===== src/rtl/sample_bank_seq.sv =====
// Capture bank for the FFT 32:1 select mux: fills 32 samples over valid/ready,
// then drains by sweeping the mux select in natural or bit-reversed order.
module sample_bank_seq #(
  parameter int unsigned DW = 16,
  parameter int unsigned AW = 5
) (
  input  logic                   clk,
  input  logic                   rst_n,
  input  logic                   in_valid,
  output logic                   in_ready,
  input  logic [DW-1:0]          in_data,
  input  logic                   bitrev_en,
  output logic [(2**AW)*DW-1:0]  bank,
  output logic [AW-1:0]          sel,
  output logic                   out_valid,
  input  logic                   out_ready,
  output logic                   frame_done
);

  localparam int unsigned DEPTH = 2**AW;
  localparam logic [AW-1:0] LAST_IDX = AW'(DEPTH - 1);

  typedef enum logic {
    FILL  = 1'b0,
    DRAIN = 1'b1
  } state_t;

  state_t          state_q, state_d;
  logic [AW-1:0]   wr_cnt_q, wr_cnt_d;
  logic [AW-1:0]   rd_cnt_q, rd_cnt_d;
  logic [AW-1:0]   rd_nxt;
  logic [AW-1:0]   sel_q, sel_d;
  logic            bitrev_q, bitrev_d;
  logic            frame_done_q, frame_done_d;
  logic            wr_en;
  logic [DW-1:0]   bank_q [DEPTH];

  // Mirror the index bits so the drain can emit FFT bit-reversed order.
  function automatic logic [AW-1:0] reverse_idx(input logic [AW-1:0] idx);
    logic [AW-1:0] r;
    r = '0;
    for (int b = 0; b < int'(AW); b++) begin
      r[b] = idx[int'(AW) - 1 - b];
    end
    return r;
  endfunction

  // Next-state, counter and bank-write decode.
  always_comb begin
    state_d      = state_q;
    wr_cnt_d     = wr_cnt_q;
    rd_cnt_d     = rd_cnt_q;
    sel_d        = sel_q;
    bitrev_d     = bitrev_q;
    frame_done_d = 1'b0;
    wr_en        = 1'b0;
    rd_nxt       = rd_cnt_q + 1'b1;
    case (state_q)
      FILL: begin
        if (in_valid) begin
          wr_en = 1'b1;
          if (wr_cnt_q == LAST_IDX) begin
            wr_cnt_d = '0;
            rd_cnt_d = '0;
            sel_d    = '0;
            bitrev_d = bitrev_en;
            state_d  = DRAIN;
          end else begin
            wr_cnt_d = wr_cnt_q + 1'b1;
          end
        end
      end
      DRAIN: begin
        if (out_ready) begin
          if (rd_cnt_q == LAST_IDX) begin
            rd_cnt_d     = '0;
            sel_d        = '0;
            frame_done_d = 1'b1;
            state_d      = FILL;
          end else begin
            rd_cnt_d = rd_nxt;
            sel_d    = bitrev_q ? reverse_idx(rd_nxt) : rd_nxt;
          end
        end
      end
      default: state_d = FILL;
    endcase
  end

  // State register.
  always_ff @(posedge clk or negedge rst_n) begin
    if (!rst_n) begin
      state_q <= FILL;
    end else begin
      state_q <= state_d;
    end
  end

  // Counters, select, drain-order latch and frame-done pulse.
  always_ff @(posedge clk or negedge rst_n) begin
    if (!rst_n) begin
      wr_cnt_q     <= '0;
      rd_cnt_q     <= '0;
      sel_q        <= '0;
      bitrev_q     <= 1'b0;
      frame_done_q <= 1'b0;
    end else begin
      wr_cnt_q     <= wr_cnt_d;
      rd_cnt_q     <= rd_cnt_d;
      sel_q        <= sel_d;
      bitrev_q     <= bitrev_d;
      frame_done_q <= frame_done_d;
    end
  end

  // Sample bank; written only on FILL accepts, frozen during DRAIN.
  always_ff @(posedge clk or negedge rst_n) begin
    if (!rst_n) begin
      for (int i = 0; i < int'(DEPTH); i++) begin
        bank_q[i] <= '0;
      end
    end else if (wr_en) begin
      bank_q[wr_cnt_q] <= in_data;
    end
  end

  // Flatten the bank onto the mux inputs x0..x31.
  for (genvar g = 0; g < int'(DEPTH); g++) begin : g_flat
    assign bank[g*DW +: DW] = bank_q[g];
  end

  assign in_ready   = (state_q == FILL);
  assign out_valid  = (state_q == DRAIN);
  assign sel        = sel_q;
  assign frame_done = frame_done_q;

endmodule


===== config.mk =====
export PLATFORM = asap7
export DESIGN_NAME = sample_bank_seq
export DESIGN_NICKNAME = d
export VERILOG_FILES = /design/src/rtl/sample_bank_seq.sv
export SDC_FILE = /design/constraint.sdc
export NUM_CORES = 1
export LEC_CHECK = 0
export ABC_AREA = 1
export BUFFER_PORTS_ARGS = -buffer_cell BUFx4_ASAP7_75t_R
export CORE_AREA = 2.5 2.5 30.8 31
export CORNER = BC
export DETAILED_ROUTE_END_ITERATION = 8
export DIE_AREA = 0 0 33.3 33.5
export GPL_TIMING_DRIVEN = 0
export PLACE_DENSITY = 0.81
export RECOVER_POWER = 50
export SETUP_SLACK_MARGIN = 40.0
export SLEW_MARGIN = 20
export SYNTH_ARGS = -nofsm -noshare
export SYNTH_HDL_FRONTEND = slang
export SYNTH_SLANG_ARGS = --single-unit

===== constraint.sdc =====
# times in ps, capacitances in fF
create_clock -name clk -period 190 [get_ports clk]
set_clock_uncertainty 15 [all_clocks]
set_input_delay 19 -clock clk [delete_from_list [all_inputs] [get_ports clk]]
set_output_delay 19 -clock clk [all_outputs]
set_load 0.5 [all_outputs]

==> impl_metrics.env, run 1 <==
export IMPL_die_x_um=33.3
export IMPL_die_h_um=33.5
export IMPL_clock_sinks=529
export IMPL_placed_area_um2=505
export IMPL_drtAntennaViolNets=0
export IMPL_vias=30600
export IMPL_overflow=0
export IMPL_synthArstFlopShare_pct=100
export IMPL_htree_levels=1
export IMPL_fmax_mhz=4540
export IMPL_post_route_min_period_ps=220
export IMPL_grt_max_degree=113
export IMPL_synth_largest_area_cell="DFFASRHQNx1"
export IMPL_insertion_delay_ps=78
export IMPL_grt_pass1_vias=26300
export IMPL_core_um2=793
export IMPL_syn_area_um2=412
export IMPL_worst_setup_path_type="reg2reg"
export IMPL_wl_per_cell_um=3.12
export IMPL_highest_layer="M6"
export IMPL_firstDrtPassIters=4
export IMPL_crit_required_ps=237
export IMPL_cts_tree="done"
export IMPL_yosysWarnings=1
export IMPL_portBuffers=524
export IMPL_post_place_ws_ps=-33.9
export IMPL_start_kind="flip-flop"
export IMPL_hold_class="in2reg"
export IMPL_cts_made_buffers=28
export IMPL_routed_wl_um=13300
export IMPL_worstPathMaxFanout=9
export IMPL_die_area_um2=1120
export IMPL_wl_m2_um=4070
export IMPL_yosysTopAreaCellShare_pct=48.7
export IMPL_wl_m4_um=2200
export IMPL_drc_errors=0
export IMPL_worstMarginPinSlew_ps=392
export IMPL_antenna_cells=0
export IMPL_synth_distinct_cells=29
export IMPL_yosysMostFrequentCell="INVx1"
export IMPL_avgSynthCellArea_um2=0.154
export IMPL_grt_usage_pct=13.6
export IMPL_report_final_slew_viol_count=157
export IMPL_period_share_pct=116
export IMPL_maxCapViolCount=1
export IMPL_worst_slack_ps=-30.4
export IMPL_crit_chain="BUFx3 > AND4x2 > BUFx6f > BUFx12f > BUFx12f > NAND3x1 > OAI21x1"
export IMPL_pwr_density_cell_nw_per_um2=40500
export IMPL_end_kind="flip-flop"
export IMPL_drive_gt1_share_pct=30.4
export IMPL_ios=541
export IMPL_syn_inst=2683
export IMPL_crit_top_cell="BUFx12f"
export IMPL_finalHoldViolations=0
export IMPL_dominantRegCellSynth="DFFASRHQNx1"
export IMPL_synth_common_cells="INVx1 (544), DFFASRHQNx1 (529), OAI21x1 (506)"
export IMPL_cts_reportedPaths_clkPinSlew_ps=15
export IMPL_viasPerCell=7.19
export IMPL_cpPeakStageDelay_ps=52
export IMPL_p_leak_nw=314
export IMPL_drtIter0Drc=613
export IMPL_finalNetCount=3992
export IMPL_violations="capacitance limit, slew limit, setup timing"
export IMPL_synthTopCellsByArea="DFFASRHQNx1 (49%), NAND3x1 (15%), OAI21x1 (14%)"
export IMPL_setup_viol=714
export IMPL_cts_buffer_depth=3
export IMPL_cp_arrival_ps=267
export IMPL_num_rows=104
export IMPL_place_congestion=0.585
export IMPL_cpMaxStageDelayCell="DFFASRHQNx1"
export IMPL_grt_pass1_wl_um=18200
export IMPL_finalHoldWorstSlack_ps=7.17
export IMPL_ir_drop_mv=15.8
export IMPL_m3_length_um=6420
export IMPL_max_slew_margin_pct=-22.5
export IMPL_fin_area_um2=554
export IMPL_rsz0062_at_grt="true"
export IMPL_power_mw=22.4
export IMPL_area_growth_pct=34.5
export IMPL_cts_root_buf="BUFx8"
export IMPL_synth_seq_cells=529
export IMPL_status="finished, violations left"
export IMPL_seq_area_frac_synth_pct=48.7
export IMPL_hpwlAfterDp_um=9300
export IMPL_start_util_pct=51.9
## through the flow
stage,setup TNS (ps),cells,util (%)
after CTS,-9537,4202,68.4
final,-11989,4253,69.8
after global placement,-117016,3996,63.4
after global routing,-15482,4253,69.8
after detailed placement,-11457,4001,63.6
after floorplan,-2044,3211,-
## per-layer routing
metal | up-vias | GRT usage [%]
M4 | 387 | 6.99
M3 | 2759 | 27.6
M1 | 10200 | -
M7 | - | 0
M6 | 0 | 0
M5 | 8 | 3.17
M2 | 17200 | 29.0
## worst paths after layout
path	start	end	slack, ps	depth (start not counted)
min	in_data[11]	bank[427]	7	6
max reg2reg	wr_cnt_q[1]	bank[455]	-30	7
min reg2reg	bank[454]	bank[454]	23	1
max in group asynchronous	rst_n	bank[376]	-28	8
max	wr_cnt_q[1]	bank[455]	-30	7
min in group asynchronous	rst_n	bank[330]	7	7
## flip-flops by register name, summed over array words and instances, names as in the netlist
signal	cells
bank	512
rd_cnt_q	5
wr_cnt_q	5
sel	4
bitrev_q	1
frame_done	1
out_valid	1
## report_power, final
part           internal, mW  switching (mW)
logic                  5.72            6.34
clock network          1.67            1.53
registers              6.33           0.836
## cell usage in the layout (no fill, tap or decap)
master,synthesis,layout
AND2x2,10,3
XNOR2x2,1,1
AND2x4,1,8
NAND3x1,385,344
AND3x1,8,6
INVx3,0,8
INVx6,0,1
CKINVDCx6p67,0,1
OAI21x1,506,506
NAND2x1,403,303
NOR2x2,2,4
NAND3x2,0,41
INVx2,9,6
INVx5,0,3
NOR2x1,8,6
OA21x2,19,19
NAND2x2,9,109
BUFx4,1,524
AO21x1,2,2
INVx4,0,2
AOI21x1,8,8
AND3x4,0,2
BUFx12f,3,75
DFFASRHQNx1,529,529
INVx1,544,540
BUFx6f,20,88
AND4x2,0,1
BUFx4f,52,35
OAI22x1,3,3
BUFx12,0,5
BUFx2,63,145
BUFx3,87,92
BUFx8,0,9
XOR2x2,3,3
TIEHIx1,1,529
OR4x1,2,2
BUFx16f,0,28
NOR3x1,1,1
## worst max-delay path, delay by kind of cell (launching register included)
| kind | cells | cell delay, ps |
|---|---|---|
| simple gates | 2 | 36 |
| flops | 1 | 52 |
| compound gates | 1 | 8 |
| buf+inv | 4 | 75 |
## cell type report
| class | instances | area, µm² |
|---|---|---|
| multi-input cells | 1372 | 177 |
| repair buffers | 730 | 76.4 |
| fillers | 3622 | 239 |
| tie cells | 529 | 23.1 |
| flip-flops and latches | 529 | 201 |
| inverters | 553 | 24.6 |
| clock buffers | 43 | 11.1 |
| clock inverters | 8 | 0.933 |
| plain buffers | 228 | 32.9 |
| well taps | 261 | 7.61 |
## what timing repair did
action                     in CTS  in global routing
setup endpoints to repair    1048               1134
hold buffers                   83                  0
hold endpoints to repair      698                  0
pin swaps                       9                 57
setup buffers                  38                 28
cloned                         29                 20
resized for setup             266                124
## cell families (layout without fill, tap and decap cells)
| logic type | Yosys count | in the layout | share of synthesized area, % |
|---|---|---|---|
| compound gates | 538 | 538 | 15.2 |
| xor+xnor | 4 | 4 | 0.156 |
| buf+inv | 781 | 1562 | 11.3 |
| flops | 529 | 529 | 48.7 |
| other cells | 1 | 529 | 0.0106 |
| simple gates | 830 | 830 | 24.6 |
No activity file was read; power rests on OpenSTA's default activity.
==> inputs of run 2 (changes only) <==
- PLACE_DENSITY: 0.81 -> 0.85
==> run 2 against run 1 <==
- the flow finishes with violations (hold timing, capacitance limit, slew limit, setup timing)
- sequential power about the same
- combinational power about the same
- register-to-register slack about the same
- flip-flop and latch count unchanged
- count of clock-buffer cells in the layout down 4
- highest routed layer unchanged
- critical endpoint is now bank[362]
- final area up 1.4%
==> impl_metrics.env, run 2 (synthesized netlist as in run 1, its figures left out) <==
export IMPL_placed_area_um2=505
export IMPL_end_kind="async pin"
export IMPL_crit_chain="BUFx2 > BUFx12 > BUFx2 > BUFx4 > BUFx2 > BUFx2 > BUFx16f > BUFx16f > BUFx16f"
export IMPL_grt_usage_pct=13.8
export IMPL_worstPathMaxFanout=101
export IMPL_final_common_cell="INVx1"
export IMPL_setup_viol=742
export IMPL_p_leak_nw=326
export IMPL_drc_errors=0
export IMPL_worst_slack_ps=-38.8
export IMPL_worstMarginPinSlew_ps=454
export IMPL_insertion_delay_ps=81
export IMPL_wl_m4_um=2470
export IMPL_drive_gt1_share_pct=31.0
export IMPL_portBuffers=524
export IMPL_rsz0062_at_grt="true"
export IMPL_num_rows=104
export IMPL_clock_sinks=529
export IMPL_core_um2=793
export IMPL_area_growth_pct=36.4
export IMPL_cts_buffer_depth=3
export IMPL_ios=541
export IMPL_die_x_um=33.3
export IMPL_instances_no_fill=4302
export IMPL_highest_layer="M6"
export IMPL_largest_reg_flops=512
export IMPL_finalHoldWorstSlack_ps=-0.999
export IMPL_finalHoldViolations=3
export IMPL_grt_max_degree=113
export IMPL_rrSetupSlack_ps=-31
export IMPL_die_h_um=33.5
export IMPL_crit_required_ps=270
export IMPL_place_congestion=0.586
export IMPL_wl_per_cell_um=3.16
export IMPL_grt_pass1_wl_um=18400
export IMPL_fillers=3229
export IMPL_wl_m2_um=3870
export IMPL_fmax_mhz=4370
export IMPL_die_area_um2=1120
export IMPL_cts_reportedPaths_clkPinSlew_ps=16
export IMPL_post_place_cells=4000
export IMPL_drtIter0Drc=638
export IMPL_reg2regPathDepth=8
export IMPL_ir_drop_mv=12.9
export IMPL_hpwlAfterDp_um=9340
export IMPL_cpMaxStageDelayCell="BUFx16f"
export IMPL_antenna_cells=0
export IMPL_post_route_min_period_ps=229
export IMPL_grt_pass1_vias=26600
export IMPL_pwr_density_cell_nw_per_um2=40600
export IMPL_final_cell_mix="INVx1 (538), DFFASRHQNx1 (529), TIEHIx1 (529), BUFx4 (528), OAI21x1 (506)"
export IMPL_cts_root_buf="BUFx8"
export IMPL_cp_arrival_ps=309
export IMPL_cts_made_buffers=28
export IMPL_overflow=0
export IMPL_cts_tree="done"
export IMPL_fin_area_um2=562
export IMPL_power_mw=22.8
export IMPL_hold_class="in2async"
export IMPL_drtAntennaViolNets=0
export IMPL_status="finished, violations left"
export IMPL_htree_levels=1
export IMPL_viasPerCell=7.24
export IMPL_routed_wl_um=13600
export IMPL_max_slew_margin_pct=-41.9
export IMPL_period_share_pct=120
export IMPL_utilization_pct=70.8
export IMPL_report_final_slew_viol_count=107
export IMPL_worst_setup_path_type="in2async"
export IMPL_violations="hold timing, capacitance limit, slew limit, setup timing"
export IMPL_start_kind="primary input"
export IMPL_firstDrtPassIters=7
export IMPL_finalNetCount=4041
export IMPL_maxCapViolCount=1
export IMPL_m3_length_um=6700
export IMPL_vias=31100
export IMPL_cpPeakStageDelay_ps=32
export IMPL_crit_top_cell="BUFx2"
export IMPL_start_util_pct=51.9
run 2: cell count changes in the layout (fill, tap and decap cells not counted), sizes merged:
cell / change
INV: +4
BUF: +45
run 2: timing repair:
item                                    in CTS  in global routing
pin swaps                                   16                 46
endpoints found under the hold margin      600                  0
setup buffers                               39                 81
gates cloned                                32                 17
hold buffers                                78                  0
endpoints found under the setup margin    1048               1135
run 2: cell type report:
type                       count  area, µm²  area share, %
sequential                   529        201           35.7
multi-input combinational   1372        176           31.3
timing repair buffer         779       83.1           14.8
buffer                       228       34.8           6.20
inverter                     553       24.7           4.40
tie                          529       23.1           4.12
clock buffer                  39       10.7           1.91
tap                          261       7.61           1.36
clock inverter                12       1.27          0.226
run 2: worst paths after layout:
kind | to | start
max | bank[362] | rst_n
min | bank[138] | rst_n
max reg2reg | bank[213] | out_valid
min reg2reg | bank[462] | bank[462]
max in group clk | bank[213] | out_valid
min in group clk | bank[428] | in_data[12]
run 2: stage by stage:
step / setup WS [ps] / setup TNS (ps)
global route: -38.2 / -16414
floorplan: -8.11 / -2044
CTS: -24.7 / -9082
global placement: -256 / -114606
detailed placement: -35.7 / -11582
finish: -38.8 / -12919
run 2: where the power goes:
group          internal (mW)  leakage [nW]  switching (mW)  total, mW
combinational           5.99           256            6.45       12.4
clock                   1.64          11.4            1.56       3.19
sequential              6.33          58.8           0.850       7.18
run 2: critical path: cells and delay by family:
kind / cells / cell delay (ps)
buffers and inverters: 9 / 178
run 2: per-layer routing:
layer | global-route usage (%) | up-vias
M7 | 0 | -
M6 | 0 | 0
M5 | 2.53 | 14
M4 | 8.03 | 420
M3 | 28.7 | 3019
M2 | 28.3 | 17400
M1 | - | 10300
